$ cat config.mk
export PLATFORM = ihp-sg13g2
export DESIGN_NAME = lsu_ctrl
export DESIGN_NICKNAME = d
export VERILOG_FILES = /design/src/rtl/lsu_ctrl.sv
export SDC_FILE = /design/constraint.sdc
export NUM_CORES = 1
export LEC_CHECK = 0
export ABC_AREA = 0
export BUFFER_PORTS_ARGS = -buffer_cell sg13g2_buf_2
export CORE_ASPECT_RATIO = 2
export CORE_MARGIN = 20
export CORE_UTILIZATION = 53
export CTS_CLUSTER_SIZE = 4
export DETAILED_ROUTE_END_ITERATION = 6
export PLACE_DENSITY = 0.83
export SKIP_LAST_GASP = 1
export SYNTH_ARGS = -nofsm -noshare
export SYNTH_HDL_FRONTEND = slang
export SYNTH_SLANG_ARGS = --single-unit
$ cat constraint.sdc
create_clock -name clk -period 3 [get_ports clk]
set_input_delay 0.3 -clock clk [delete_from_list [all_inputs] [get_ports clk]]
set_output_delay 0.3 -clock clk [all_outputs]
set_load 0.01 [all_outputs]
$ cat src/rtl/lsu_ctrl.sv
// lsu_ctrl: load/store controller between the MEM pipeline stage and the
// data memory bus.
//
// An access is decoded when it is accepted from the pipeline. Addresses below
// ADDR_FLOOR are raised to it, and the alignment check is applied to the
// raised address. A legal access drives a valid/grant bus request with byte
// enables and lane-replicated store data. For a load, the controller then
// waits for mem_rvalid and returns the addressed bytes, sign- or
// zero-extended. Every accepted access ends in exactly one resp_valid pulse,
// unless reset aborts it.
//
// Parameters:
//   XLEN        data path width (32 or 64)
//   ADDR_FLOOR  lowest effective address
//   TIMEOUT     cycles allowed in REQ+WAIT before a timeout fault (0 = off)
//
// Ports:
//   clk, rst                  clock, asynchronous active-high reset
//   req_valid / req_ready     pipeline handshake (ready only in IDLE)
//   opcode_in, funct3_in      access decode (size in [1:0], unsigned in [2])
//   addr_in, wdata_in         byte address and rs2 store data
//   resp_valid, resp_data     completion pulse and extended load data
//   fault, fault_cause        00 none, 01 misaligned, 10 width, 11 timeout
//   busy                      pipeline stall while an access is in flight
//   mem_req/mem_gnt/mem_we    bus request, grant and write flag
//   mem_addr, mem_be          word-aligned address and byte enables
//   mem_wdata                 lane-replicated store data
//   mem_rvalid, mem_rdata     load data return

`ifndef OPC_LOAD
`define OPC_LOAD 7'b0000011
`endif
`ifndef OPC_STORE
`define OPC_STORE 7'b0100011
`endif

module lsu_ctrl #(
  parameter int XLEN = 32,
  parameter logic [XLEN-1:0] ADDR_FLOOR = XLEN'('h1000),
  parameter int TIMEOUT = 16
) (
  input  logic              clk,
  input  logic              rst,
  input  logic              req_valid,
  output logic              req_ready,
  input  logic [6:0]        opcode_in,
  input  logic [2:0]        funct3_in,
  input  logic [XLEN-1:0]   addr_in,
  input  logic [XLEN-1:0]   wdata_in,
  output logic              resp_valid,
  output logic [XLEN-1:0]   resp_data,
  output logic              fault,
  output logic [1:0]        fault_cause,
  output logic              busy,
  output logic              mem_req,
  input  logic              mem_gnt,
  output logic              mem_we,
  output logic [XLEN-1:0]   mem_addr,
  output logic [XLEN/8-1:0] mem_be,
  output logic [XLEN-1:0]   mem_wdata,
  input  logic              mem_rvalid,
  input  logic [XLEN-1:0]   mem_rdata
);

  localparam int NB = XLEN / 8;
  localparam int OW = $clog2(NB);
  localparam int CW = $clog2(TIMEOUT + 2) + 1;
  localparam logic [CW:0] TMO = (CW+1)'(TIMEOUT);

  typedef enum logic [1:0] {IDLE, REQ, WAIT, DONE} state_t;

  state_t            state, state_d, acc_state;
  logic              is_store_q, uns_q;
  logic [1:0]        size_q, cause_q, acc_cause;
  logic [XLEN-1:0]   ea_q, wdata_q, rdata_q;
  logic [NB-1:0]     be_q, be_d;
  logic [CW-1:0]     cnt_q;
  logic [CW:0]       elapsed;

  logic              accept, tmo_hit, tmo_fire, load_done;
  logic              is_load, is_store, misaligned, illegal_width;
  logic [XLEN-1:0]   ea, wdata_d, shifted, mask, load_ext;
  logic [OW-1:0]     off_in;
  logic              sbit;

  // Decode of the access currently offered by the pipeline. The address
  // clamp comes first, so alignment is judged on the address actually used.
  // The result picks the state to enter on acceptance. Non-memory opcodes
  // pass straight to DONE with no fault. Illegal widths and misaligned
  // accesses also go to DONE, but with their fault cause.
  always_comb begin
    ea            = (addr_in < ADDR_FLOOR) ? ADDR_FLOOR : addr_in;
    off_in        = ea[OW-1:0];
    is_load       = (opcode_in == `OPC_LOAD);
    is_store      = (opcode_in == `OPC_STORE);
    illegal_width = (funct3_in[1:0] == 2'b11) && (XLEN == 32);
    misaligned    = 1'b0;
    unique case (funct3_in[1:0])
      2'b01:   misaligned = ea[0];
      2'b10:   misaligned = |ea[1:0];
      2'b11:   misaligned = |ea[2:0];
      default: misaligned = 1'b0;
    endcase
    acc_cause = 2'b00;
    acc_state = REQ;
    if (!is_load && !is_store) begin
      acc_state = DONE;
    end else if (illegal_width) begin
      acc_state = DONE;
      acc_cause = 2'b10;
    end else if (misaligned) begin
      acc_state = DONE;
      acc_cause = 2'b01;
    end
  end

  // Byte enables and store data are worked out once, at acceptance. The
  // registered copies then stay stable for the whole bus request. Narrow
  // store data is copied to every lane, so the memory can pick the lane
  // selected by the byte enables.
  always_comb begin
    be_d    = '1;
    wdata_d = wdata_in;
    unique case (funct3_in[1:0])
      2'b00: begin
        be_d    = NB'(1) << off_in;
        wdata_d = {NB{wdata_in[7:0]}};
      end
      2'b01: begin
        be_d    = NB'(3) << off_in;
        wdata_d = {(NB/2){wdata_in[15:0]}};
      end
      2'b10: begin
        be_d    = NB'(15) << off_in;
        wdata_d = {(XLEN/32){wdata_in[31:0]}};
      end
      default: begin
        be_d    = '1;
        wdata_d = wdata_in;
      end
    endcase
  end

  // Load return path. The bus word is shifted down so the addressed byte
  // lands in lane 0, then truncated to the access size. Bits above the
  // access size are filled with the sign bit, or with zeros for the
  // unsigned variants.
  always_comb begin
    shifted = mem_rdata >> {ea_q[OW-1:0], 3'b000};
    mask    = '1;
    sbit    = shifted[XLEN-1];
    unique case (size_q)
      2'b00: begin
        mask = XLEN'(8'hFF);
        sbit = shifted[7];
      end
      2'b01: begin
        mask = XLEN'(16'hFFFF);
        sbit = shifted[15];
      end
      2'b10: begin
        mask = XLEN'(32'hFFFF_FFFF);
        sbit = shifted[31];
      end
      default: begin
        mask = '1;
        sbit = shifted[XLEN-1];
      end
    endcase
    load_ext = (shifted & mask) | ((!uns_q && sbit) ? ~mask : '0);
  end

  // elapsed counts the cycles spent in REQ+WAIT, including the current one.
  // The timeout fires on the cycle where this count reaches TIMEOUT, unless
  // that cycle also carries the grant or read data the access was waiting
  // for.
  assign elapsed = {1'b0, cnt_q} + (CW+1)'(1);
  assign tmo_hit = (TIMEOUT != 0) && (elapsed >= TMO);

  // Next-state logic. It also raises single-cycle flags that tell the
  // datapath register block when to accept an access, record a timeout, or
  // capture load data.
  always_comb begin
    state_d   = state;
    accept    = 1'b0;
    tmo_fire  = 1'b0;
    load_done = 1'b0;
    unique case (state)
      IDLE: begin
        if (req_valid) begin
          accept  = 1'b1;
          state_d = acc_state;
        end
      end
      REQ: begin
        if (mem_gnt) begin
          state_d = is_store_q ? DONE : WAIT;
        end else if (tmo_hit) begin
          state_d  = DONE;
          tmo_fire = 1'b1;
        end
      end
      WAIT: begin
        if (mem_rvalid) begin
          state_d   = DONE;
          load_done = 1'b1;
        end else if (tmo_hit) begin
          state_d  = DONE;
          tmo_fire = 1'b1;
        end
      end
      DONE: begin
        state_d = IDLE;
      end
      default: begin
        state_d = IDLE;
      end
    endcase
  end

  // State register. Reset returns to IDLE immediately. All outputs are
  // decoded from the state, so reset also drops an in-flight request and
  // cancels its response.
  always_ff @(posedge clk or posedge rst) begin
    if (rst) begin
      state <= IDLE;
    end else begin
      state <= state_d;
    end
  end

  // Access context registers. At acceptance they capture the decoded
  // access, the initial fault cause, and a cleared load-data register, so
  // stores and faults respond with zero data. After that, only the timeout
  // counter, a timeout cause, or returned load data update them.
  always_ff @(posedge clk or posedge rst) begin
    if (rst) begin
      is_store_q <= 1'b0;
      uns_q      <= 1'b0;
      size_q     <= 2'b00;
      ea_q       <= '0;
      be_q       <= '0;
      wdata_q    <= '0;
      cause_q    <= 2'b00;
      rdata_q    <= '0;
      cnt_q      <= '0;
    end else if (accept) begin
      is_store_q <= is_store;
      uns_q      <= funct3_in[2];
      size_q     <= funct3_in[1:0];
      ea_q       <= ea;
      be_q       <= be_d;
      wdata_q    <= wdata_d;
      cause_q    <= acc_cause;
      rdata_q    <= '0;
      cnt_q      <= '0;
    end else begin
      if (state == REQ || state == WAIT) begin
        cnt_q <= cnt_q + CW'(1);
      end
      if (tmo_fire) begin
        cause_q <= 2'b11;
      end
      if (load_done) begin
        rdata_q <= load_ext;
      end
    end
  end

  // Output decode. Bus fields are driven only while requesting, and
  // response fields only during the DONE pulse. At all other times they
  // read as zero.
  assign req_ready   = (state == IDLE);
  assign busy        = (state != IDLE);
  assign mem_req     = (state == REQ);
  assign mem_we      = mem_req && is_store_q;
  assign mem_addr    = mem_req ? {ea_q[XLEN-1:OW], {OW{1'b0}}} : '0;
  assign mem_be      = mem_req ? be_q : '0;
  assign mem_wdata   = mem_req ? wdata_q : '0;
  assign resp_valid  = (state == DONE);
  assign resp_data   = resp_valid ? rdata_q : '0;
  assign fault       = resp_valid && (cause_q != 2'b00);
  assign fault_cause = resp_valid ? cause_q : 2'b00;

endmodule

# Yosys cells after proc, flatten, opt, wreduce, memory -nomap -nowiden
# Index checks and enable logic that the tools add are counted.
# op_classes
n_eq_ne,10
shifts,4
n_addsub,2
n_mux,38
bitwise_logic,3
n_lt_le_gt_ge,2
reduce_logical,18
# op_table
op,n
2-to-1 mux 32 bit,7
one-hot mux 32 bit (2 select lines),2
AND 32 bit,1
"less-than comparator 32 x 13 -> 1 bit, second input constant",1
NOT 32 bit,1
OR 32 bit,1
>> shifter 32 x 5 -> 32 bit,1
2-to-1 mux 2 bit,12
2-to-1 mux 6 bit,2
one-hot mux 4 bit (3 select lines),1
nonzero test 2 bit,5
2-to-1 mux 1 bit,9
"== test 2 bit, second input constant",4
one-hot mux 2 bit (4 select lines),1
"adder 6 x 1 -> 7 bit, second input constant",1
"== test 7 x 2 -> 1 bit, second input constant",1
"== test 7 x 6 -> 1 bit, second input constant",1
"greater-or-equal comparator 7 x 5 -> 1 bit, second input constant",1
"adder 6 x 1 -> 6 bit, second input constant",1
"== test 2 x 1 -> 1 bit, second input constant",3
zero test 2 bit,3
logical AND 1 bit,4
2-to-1 mux 4 bit,1
one-hot mux 1 bit (2 select lines),2
9 further kinds,11
# totals
elab_cells,87
register_bits,114
in_bits,111
output_inout_bits,108

# Longest topological paths before layout
# Gate-level depths: netlist (run 1).
# logic_depth
ltp_word,9
ltp_mapped,10
ltp_nobuf,6

# Least setup slack after synthesis (run 1)
# OpenSTA, ideal clock, no wires.
# synth_path
path_kind,register to output
startpoint,register state[0]
endpoint,output port mem_wdata[13]
stages_incl_launch_ff,7
arrival_ns,0.867
slack_ns,1.833
path_cell_list,dfrbpq_1 buf_8 nor2b_1 buf_1 buf_2 buf_1 and2_1
# synth_via
elab_chain_len,2
# synth_rtl
element,line,rtl
from (decl),72,"state_t state, state_d, acc_state;"
from (signal assigned),228,state <= state_d;
== test 2 x 1 -> 1 bit,275,assign mem_req = (state == REQ);
2-to-1 mux 32 bit,279,assign mem_wdata = mem_req ? wdata_q : '0;
to (decl),60,"output logic [XLEN-1:0] mem_wdata,"
# No other way between the ends.

# Worst setup path after layout (run 1)
# layout_path
startpoint,register state[0]
endpoint,output port mem_addr[13]
# layout_via
elab_chain_len,2
# layout_rtl
element,line,rtl
== test 2 x 1 -> 1 bit,275,
2-to-1 mux 32 bit,277,"assign mem_addr = mem_req ? {ea_q[XLEN-1:OW], {OW{1'b0}}} : '0;"
to (decl),58,"output logic [XLEN-1:0] mem_addr,"
# No other way between the ends.

==> results.md, run 1 <==
- Cell taking the most area after synthesis: dfrbpq_1
- CTS buffer count: 49
- Critical Path RT: 2700 ps
- Gpl congestion: 0.613
- Sink Count: 114
- Most frequent cells in the layout: 216 x buf_2, 116 x nand2_1, 114 x dfrbpq_1, 108 x and2_1, 85 x buf_1
- Starting Density: 53.8%
- CTS tree: done
- # resized after CTS: 0
- H-tree depth: 5
- Commonest non-fill, non-tap cell in the layout: buf_2
- Core Box Area: 21100 um^2
- Initial DRC count: 423
- Skew final: 6.12 ps
- Min cycle time layout: 1990 ps
- Max-fanout violation count: 1
- Commonest register cell after synthesis: dfrbpq_1
- Diode count: 0
- Status: complete, but fails checks
- Flops & latches, synth: 114
- Final wirelength: 29.7 mm
- Total GRT Usage: 11.3%
- Share of cells above drive strength 1: 26.2%
- Initial antenna violation count: 0
- Number of port buffers: 216
- Max-cap violations: 0
- Worst Hold Depth: 3
- Post-route ant nets: 0
- Tcrit/Tclk final: 66.3%
- Post-Syn Area: 11300 um^2
- Fmax: 503 MHz
- Placed Cells: 972
- First-pass GRT wire length: 43.7 mm
- Yosys warns: 1
- Vias: 6217
- Post-CTS Setup Bufs: 0
- Routed WL per cell: 28.7 um
- Hpwl dp: 23.7 mm
- Worst VDD drop: 9.48 mV
- Cells after synthesis: 731
- Setup TNS: 0 ps
- Crit-path max FO: 8
- Final setup fails: 0
- Die height: 247 um
- Cells on worst reg2reg path: 9
- Pin count of the biggest net entering global routing: 17
- Fin area: 15000 um^2
- Reg clk slew, reported paths: 20 ps
- Total power: 7.20 mW
- Lkg Pwr: 497 nW
- DIE WIDTH: 143 um
- RSZ-0062 raised after global routing: no
- Drc violations: 0
- Area added between synthesis and finish: 32.1%
- Hold Slack: 105 ps
- Rows: 54
- Startpoint types: flop
- Vias per cell: 6.01
- Filler cell count: 984
- CTS Hold Buffers Added: 0
- Synth top area share: 49.3%
- Hold Vio Cnt, Final: 0
- Skew-Pair Late Insertion Delay: 360 ps
- Yosys cell types: 32
- Crit path capture type: output port
- Vias in the first global route: 6120
- Slew Limit Fails: 0
- Synth Area per Inst: 15.5 um^2
- Ports: 219
- Failing checks: fanout limit
- GR Overflow Total: 0
- Tapcell Cnt: 0
- Hold Crit Class: input pin to flop
- Worst-margin pin slew: 452 ps
- Worst Setup Path Type: flop to output port
- Worst EP arrival: 1690 ps
- Placed Instance Area: 13400 um^2
- Final core utilization: 71.1%
- Fin nets: 1134
- Final cell count without fillers: 1035
- CTS Root Cell: buf_8
- CTS Buffer Depth: 3
- Post-synthesis sequential area ratio: 49.3%
- Pwr/cell area: 481 nW/um^2
- Overall die area: 35400 um^2
- Pre-CTS setup slack: 1380 ps
- First-pass DRT Iterations: 5
- Top area cells in the synthesized netlist: dfrbpq_1 49%, and2_1 8.6%, nand2_1 7.4%
- Final setup margin: 1010 ps
- Relative slew slack: 82.0%
==> path summary, 6_finish.rpt <==
path	start	end	slack, ps
min in group asynchronous	rst	be_q[0]	350
max reg2reg	state[1]	rdata_q[13]	1470
min reg2reg	ea_q[7]	ea_q[7]	280
min	addr_in[9]	ea_q[9]	110
max	state[0]	mem_addr[13]	1010
max in group asynchronous	rst	wdata_q[20]	1850
==> cells in the mapped netlist, drive strengths merged (17+ instances only) <==
library cell / number
nand2: 116
dfrbpq: 114
and2: 108
o21ai: 73
a21oi: 69
buf: 61
mux2: 36
nor2b: 36
a22oi: 35
inv: 23
nor2: 17
==> final cells by class <==
class	count	area, um^2	area share [%]
multi-input combinational	532	5090	34.0
tie	2	14.5	0.0969
clock buffer	49	1500	10.0
clock inverter	14	76.2	0.509
inverter	23	127	0.848
sequential	114	5580	37.3
timing repair buffer	301	2580	17.2
==> critical path, cell delays in order (launching register included) <==
cell      delay (ps)
dfrbpq_1         240
nor2b_1          320
buf_1            200
buf_1            170
buf_1            180
and2_1           130
buf_2             90
==> cell families (layout without fill, tap and decap cells) <==
family,Yosys count,in the layout,share of synthesized area [%]
other,1,2,0.0640
muxes,37,37,6.10
buffers and inverters,84,387,5.78
xor gates and xnor gates,1,1,0.128
and+or+nand+nor,313,313,23.5
AOI/OAI and AO/OA,181,181,15.2
DFF,114,114,49.3
==> per-layer routing <==
metal   wire length [um]  track usage (%)
Metal3             12500             16.5
Metal4              2450             2.13
Metal5                11                0
Metal2             14700             27.8
==> flip-flops by register name, summed over array words and instances (netlist names) <==
register / cells
size_q: 2
cause_q: 2
cnt_q: 6
wdata_q: 32
state: 2
uns_q: 1
rdata_q: 32
is_store_q: 1
be_q: 4
ea_q: 32
==> power by group <==
group	switching, mW	internal (mW)	total, mW
Sequential	0.245	2.98	3.22
Clock	0.630	1.59	2.22
Combinational	0.972	0.781	1.75
Total	1.85	5.35	7.20
Note: power is estimated with default switching activity, not from simulation.
==> run 2: changes to the inputs <==
--- a/config.mk
+++ b/config.mk
@@ -5,7 +5,7 @@
 export SDC_FILE = /design/constraint.sdc
 export NUM_CORES = 1
 export LEC_CHECK = 0
-export ABC_AREA = 0
+export ABC_AREA = 1
 export BUFFER_PORTS_ARGS = -buffer_cell sg13g2_buf_2
 export CORE_ASPECT_RATIO = 2
 export CORE_MARGIN = 20
==> constraint.sdc (replaced) <==
create_clock -name clk -period 1.9 [get_ports clk]
set_input_delay 0.19 -clock clk [delete_from_list [all_inputs] [get_ports clk]]
set_output_delay 0.19 -clock clk [all_outputs]
set_load 0.01 [all_outputs]
==> results.md, run 2 <==
- Top cell by count, worst path: buf_1
- CTS tree: done
- Cell taking the most area after synthesis: dfrbpq_1
- Vias in the first global route: 6296 (+2.9%)
- Relative slew slack: 82.5% (+0.56 points)
- Status: complete, but fails checks
- Top area cells in the synthesized netlist: dfrbpq_1 49%, nand2_1 7.8%, nor2_1 6.5%
- Hold Crit Class: input pin to flop
- Post-CTS Setup Bufs: 0 (unchanged)
- Starting Density: 53.8% (about the same)
- Filler cell count: 977 (-0.71%)
- CTS Buffer Depth: 3 (unchanged)
- Hpwl dp: 24.3 mm (+2.4%)
- Min cycle time layout: 1750 ps
- Fin area: 15400 um^2 (+2.9%)
- Yosys warns: 1 (unchanged)
- First-pass DRT Iterations: 4 (-1)
- FF+latch area: 5580 um^2 (unchanged)
- Hold Vio Cnt, Final: 0 (unchanged)
- Skew-Pair Late Insertion Delay: 360 ps (about the same)
- Worst EP arrival: 1560 ps (-130 ps)
- Cells after synthesis: 787 (+7.7%)
- Routed WL per cell: 26.7 um (-6.9%)
- DIE WIDTH: 143 um (about the same)
- Final core utilization: 73.1% (+2.0 points)
- Core Box Area: 21100 um^2 (unchanged)
- Critical Path RT: 1710 ps (-990 ps)
- Worst Setup Path Type: flop to output port
- CTS buffer count: 49 (unchanged)
- Startpoint types: flop
- Gpl congestion: 0.601 (-2.0%)
- Vias: 6499 (+4.5%)
- GR Overflow Total: 0 (unchanged)
- Commonest non-fill, non-tap cell in the layout: buf_2
- Initial antenna violation count: 0 (unchanged)
- Top-count cell post-synth: nand2_1
- Most frequent cells in the layout: 216 x buf_2, 122 x nand2_1, 114 x dfrbpq_1, 101 x nor2_1, 96 x buf_1
- Post-route ant nets: 0 (unchanged)
- Hold Slack: 12.5 ps (-92.8 ps)
- Flops & latches, synth: 114 (unchanged)
- Tapcell Cnt: 0 (unchanged)
- Skew final: 9.46 ps (+3.34 ps)
- Sink Count: 114 (unchanged)
- Crit-path max FO: 8 (unchanged)
- Pin count of the biggest net entering global routing: 17 (unchanged)
- Initial DRC count: 511 (+21%)
- Critical-path cell list: inv_1 -> nor2_1 -> inv_2 -> buf_1 -> buf_1 -> buf_1 -> nor2_1 -> buf_2
- Max-fanout violation count: 1 (unchanged)
- Post-Syn Area: 11300 um^2 (about the same)
- Most common library cells after synthesis: 122 x nand2_1, 114 x dfrbpq_1, 101 x nor2_1
- RSZ-0062 raised after global routing: no
- Number of port buffers: 216 (unchanged)
- Vias per cell: 5.75 (-4.3%)
- Area of the multi-input gates: 4800 um^2 (-5.6%)
- First-pass GRT wire length: 44.7 mm (+2.2%)
- Die height: 247 um (about the same)
- Fmax: 572 MHz
- Failing checks: fanout limit
- Rows: 54 (unchanged)
- CTS Root Cell: buf_8
- Crit path max-delay family: buffers and inverters
- Synth top area share: 49.3% (about the same)
- Final wirelength: 30.2 mm (+1.7%)
- Slew Limit Fails: 0 (unchanged)
- Synth Area per Inst: 14.4 um^2 (-7.1%)
- Buf/Inv on CP: 6 (+2)
- Max-cap violations: 0 (unchanged)
- Diode count: 0 (unchanged)
- Setup TNS: 0 ps (unchanged)
- Total GRT Usage: 11.5% (+0.20 points)
- Commonest register cell after synthesis: dfrbpq_1
- Share of cells above drive strength 1: 24.8% (-1.3 points)
- Worst VDD drop: 13.0 mV (+37%)
- Overall die area: 35400 um^2 (about the same)
- Final setup fails: 0 (unchanged)
- Tcrit/Tclk final: 92.1%
- Crit path capture type: output port
- Top flop regs: ea_q: 32 flops, rdata_q: 32 flops, wdata_q: 32 flops
- H-tree depth: 5 (unchanged)
- Post-synthesis sequential area ratio: 49.3% (about the same)
- Placed Instance Area: 13500 um^2 (+0.87%)
- Drc violations: 0 (unchanged)
- Area added between synthesis and finish: 35.8%
- Crit-path slowest cell: dfrbpq_1
- Worst-margin pin slew: 438 ps (-14.0 ps)
- Pwr/cell area: 771 nW/um^2 (+61%)
- Lkg Pwr: 473 nW (-4.7%)
- CP peak stage delay: 210 ps (-110 ps)
- Yosys cell types: 28 (-13%)
- Ports: 219 (unchanged)
- Fin nets: 1230 (+8.5%)
- Reg clk slew, reported paths: 20 ps (about the same)
## run 2: changes by cell type after synthesis, moves of 6 or more
cell and delta:
a22oi_1 -9, nor3_1 +7, and2_1 -106, inv_1 +54
buf_2 +7, mux2_1 -12, buf_1 -19, nor2b_1 +21
nor4_1 -6, nand2b_1 +22, nand3_1 +27, nand2_1 +6
o21ai_1 -16, nor2_1 +86
## run 2: kinds of logic after synthesis
kind of cell	Yosys count	share of synthesized area [%]
compound gates	152	12.7
buf+inv	131	8.31
flops	114	49.3
mux	24	3.84
other cells	1	0.0640
simple gates	365	25.8
## run 2: layer usage
metal / up-vias / wire length [um] / part of all wire, % / global-route usage [%]
Metal5: - / 3 / 0.0099 / 0
Metal4: 4 / 1940 / 6.4 / 1.10
Metal2: 2931 / 16000 / 53 / 30.3
Metal1: 3290 / - / - / -
Metal3: 274 / 12300 / 41 / 16.0
## run 2: final cells by class
| class | count | area share, % |
|---|---|---|
| flip-flops and latches | 114 | 36.3 |
| multi-input cells | 541 | 31.2 |
| repair buffers | 331 | 19.3 |
| clock buffers | 49 | 9.77 |
| inverters | 80 | 2.92 |
| clock inverters | 14 | 0.495 |
| tie cells | 2 | 0.0943 |
## run 2: final timing paths
path / start / endpoint / slack, ps / depth (start not counted)
max in group asynchronous: rst / size_q[1] / 1190 / 4
setup / recovery: state[0] / mem_addr[9] / 150 / 8
min in group asynchronous: rst / rdata_q[12] / 150 / 2
setup reg to reg: ea_q[0] / rdata_q[10] / 430 / 8
hold reg to reg: wdata_q[19] / wdata_q[19] / 290 / 2
hold / removal: addr_in[10] / ea_q[10] / 10 / 3
## run 2: worst reg2reg max path, stage delays in order (launching register included)
cell	delay, ps
dfrbpq_1	280
buf_1	210
buf_1	200
buf_1	180
mux2_1	190
o21ai_1	110
nand2_1	80
nand2_1	50
nand2_1	50
## run 2: power by group
part	total [mW]	internal, mW	switching [mW]
clock	3.48	2.51	0.974
combinational	3.37	1.42	1.95
sequential	5.03	4.72	0.308
## run 2: per-stage QoR
stage                     setup WS, ps  power, mW  std cells
after detailed placement           431       8.32       1049
after global placement             489       8.23       1049
after floorplan                    503       7.18        788
after CTS                          127       11.9       1129
after global routing              28.6       12.4       1131
final                              150       11.9       1131
## run 2: timing repair
item / CTS / global route
setup endpoints to repair: 0 / 1
endpoints found under the hold margin: 17 / 2
hold buffers: 17 / 2
resized for setup: 0 / 1
==> run 3: changes to the inputs <==
--- a/config.mk
+++ b/config.mk
@@ -9,10 +9,11 @@
 export BUFFER_PORTS_ARGS = -buffer_cell sg13g2_buf_2
 export CORE_ASPECT_RATIO = 2
 export CORE_MARGIN = 20
-export CORE_UTILIZATION = 53
+export CORE_UTILIZATION = 54
+export CTS_BUF_LIST = sg13g2_buf_2
 export CTS_CLUSTER_SIZE = 4
 export DETAILED_ROUTE_END_ITERATION = 6
-export PLACE_DENSITY = 0.83
+export PLACE_DENSITY = 0.84
 export SKIP_LAST_GASP = 1
 export SYNTH_ARGS = -nofsm -noshare
 export SYNTH_HDL_FRONTEND = slang
==> results.md, run 3 (same netlist as run 2, synthesis figures left out) <==
- Hpwl dp: 24.3 mm (+0.17%)
- Metal2 WL: 17.3 mm (+8.6%)
- Worst VDD drop: 8.79 mV (-32%)
- Rows: 53 (-1.9%)
- Vias per cell: 5.98 (+4.0%)
- Fmax: 578 MHz (+1.2%)
- Min cycle time layout: 1730 ps (-20.8 ps)
- Max-cap violations: 0 (unchanged)
- Total GRT Usage: 12.6% (+1.1 points)
- Vias: 7010 (+7.9%)
- Die height: 245 um (-0.78%)
- Core Box Area: 20500 um^2 (-2.8%)
- Tapcell Cnt: 0 (unchanged)
- Commonest non-fill, non-tap cell in the layout: buf_2
- DIE WIDTH: 142 um (-0.67%)
- FF+latch area: 5580 um^2 (unchanged)
- Failing checks: fanout limit
- CTS buffer count: 49 (unchanged)
- Area of the multi-input gates: 4800 um^2 (unchanged)
- Pwr/cell area: 646 nW/um^2 (-16%)
- GR Overflow Total: 0 (unchanged)
- Vias in the first global route: 6628 (+5.3%)
- Metal4 WL: 3.34 mm (+72%)
- Lkg Pwr: 442 nW (-6.7%)
- Most frequent cells in the layout: 272 x buf_2, 122 x nand2_1, 114 x dfrbpq_1, 101 x nor2_1, 89 x inv_1
- Hold Slack: 51.6 ps (+39.0 ps)
- Share of cells above drive strength 1: 24.5% (-0.38 points)
- Number of port buffers: 216 (unchanged)
- Gpl congestion: 0.593 (-1.2%)
- Skew final: 19.5 ps (+10.1 ps)
- Overall die area: 34900 um^2 (-1.4%)
- Net Sw Frac: 30.9% (+3.7 points)
- Drc violations: 0 (unchanged)
- RSZ-0062 raised after global routing: no
- Setup TNS: 0 ps (unchanged)
- Slew Limit Fails: 0 (unchanged)
- Filler cell count: 943 (-3.5%)
- H-tree depth: 5 (unchanged)
- Tcrit/Tclk final: 91.0% (-1.1 points)
- Initial DRC count: 606 (+19%)
- Max-fanout violation count: 1 (unchanged)
- Worst-margin pin slew: 381 ps (-56.5 ps)
- Pin count of the biggest net entering global routing: 17 (unchanged)
- Crit path capture type: output port
- CTS Root Cell: buf_2
- Starting Density: 55.4% (+1.5 points)
- Clock power frac: 12.2% (-17 points)
- Reg clk slew, reported paths: 50 ps (+30 ps)
- Relative slew slack: 84.8% (+2.3 points)
- Area added between synthesis and finish: 33.3%
- Crit-path max FO: 8 (unchanged)
- Critical Path RT: 1710 ps (about the same)
- Hold Crit Class: input pin to flop
- Routed WL per cell: 28.5 um (+6.8%)
- Startpoint types: flop
- Final wirelength: 33.5 mm (+11%)
- Top flop regs: ea_q: 32 flops, rdata_q: 32 flops, wdata_q: 32 flops
- Internal power: 6.75 mW (-22%)
- Combinational power share: 36.3% (+8.0 points)
- Worst Setup Path Type: flop to output port
- Status: complete, but fails checks
- Post-route ant nets: 0 (unchanged)
- Initial antenna violation count: 0 (unchanged)
- Final setup fails: 0 (unchanged)
- Worst EP arrival: 1540 ps (-20 ps)
- Reg power frac: 51.4% (+9.1 points)
- First-pass GRT wire length: 48.3 mm (+8.2%)
- Sink Count: 114 (unchanged)
- Diode count: 0 (unchanged)
- Metal3 wire len: 12.7 mm (+2.9%)
- CTS Buffer Depth: 3 (unchanged)
- First-pass DRT Iterations: 5 (+1)
- Hold Vio Cnt, Final: 0 (unchanged)
- CTS tree: done
- Flop2flop setup slack: 290 ps (-140 ps)
- Fin nets: 1272 (+3.4%)
- Net switching power: 3.01 mW (-6.7%)
- Ports: 219 (unchanged)
- Skew-Pair Late Insertion Delay: 420 ps (+60 ps)
run 3: cell types whose count changed in the layout (fill, tap and decap cells not counted):
cell	before	now
buf_1	96	81
buf_16	16	0
buf_2	216	272
buf_8	33	0
dlygate4sd3_1	19	69
inv_1	88	89
inv_2	5	4
run 3: cell type report:
type	instances	share of cell area [%]
clock buffer	49	2.94
clock inverter	14	0.504
inverter	80	2.97
multi-input combinational	541	31.8
sequential	114	37.0
tie	2	0.0961
timing repair buffer	373	24.7
run 3: power by group through the flow:
stage                     Sequential (mW)  Combinational, mW  Clock (mW)
after CTS                            5.02               3.41        1.17
after global routing                 5.09               3.88        1.32
after floorplan                      4.94               2.24           0
final                                5.02               3.55        1.19
after detailed placement             5.06               3.26           0
after global placement               5.03               3.18           0
run 3: metal layers:
layer   vias up  global-route usage [%]  part of all wire [%]
Metal5        -                       0                  0.34
Metal4       12                    1.96                    10
Metal3      418                    16.4                    38
Metal2     3209                    34.1                    52
Metal1     3371                       -                     -
run 3: stage by stage:
stage	area (um^2)	std cells	setup slack (ps)	util, %	power (mW)
CTS	14900	1162	169	72.9	9.60
detailed placement	13500	1041	451	65.7	8.32
global route	15100	1173	29.3	73.8	10.3
floorplan	11300	788	503	-	7.18
global placement	13500	1041	489	65.7	8.22
finish	15100	1173	171	73.8	9.76
run 3: timing repair:
action | CTS | global route
endpoints found under the setup margin | 0 | 3
hold buffers | 58 | 11
gates resized for setup | 0 | 2
endpoints found under the hold margin | 55 | 11
setup buffers | 0 | 0
run 3: final timing paths:
path / start / end / cells after the start
setup / recovery: state[0] / mem_wdata[2] / 7
hold / removal: opcode_in[2] / is_store_q / 4
setup reg to reg: state[1] / wdata_q[24] / 8
hold reg to reg: rdata_q[3] / rdata_q[3] / 2
max in group asynchronous: rst / wdata_q[5] / 5
min in group asynchronous: rst / rdata_q[30] / 3
run 3: critical path, stage by stage (launching register included):
cell	delay (ps)
dfrbpq_1	220
inv_1	80
nor2_1	120
inv_1	130
buf_2	160
buf_2	140
nor2_1	140
buf_2	130
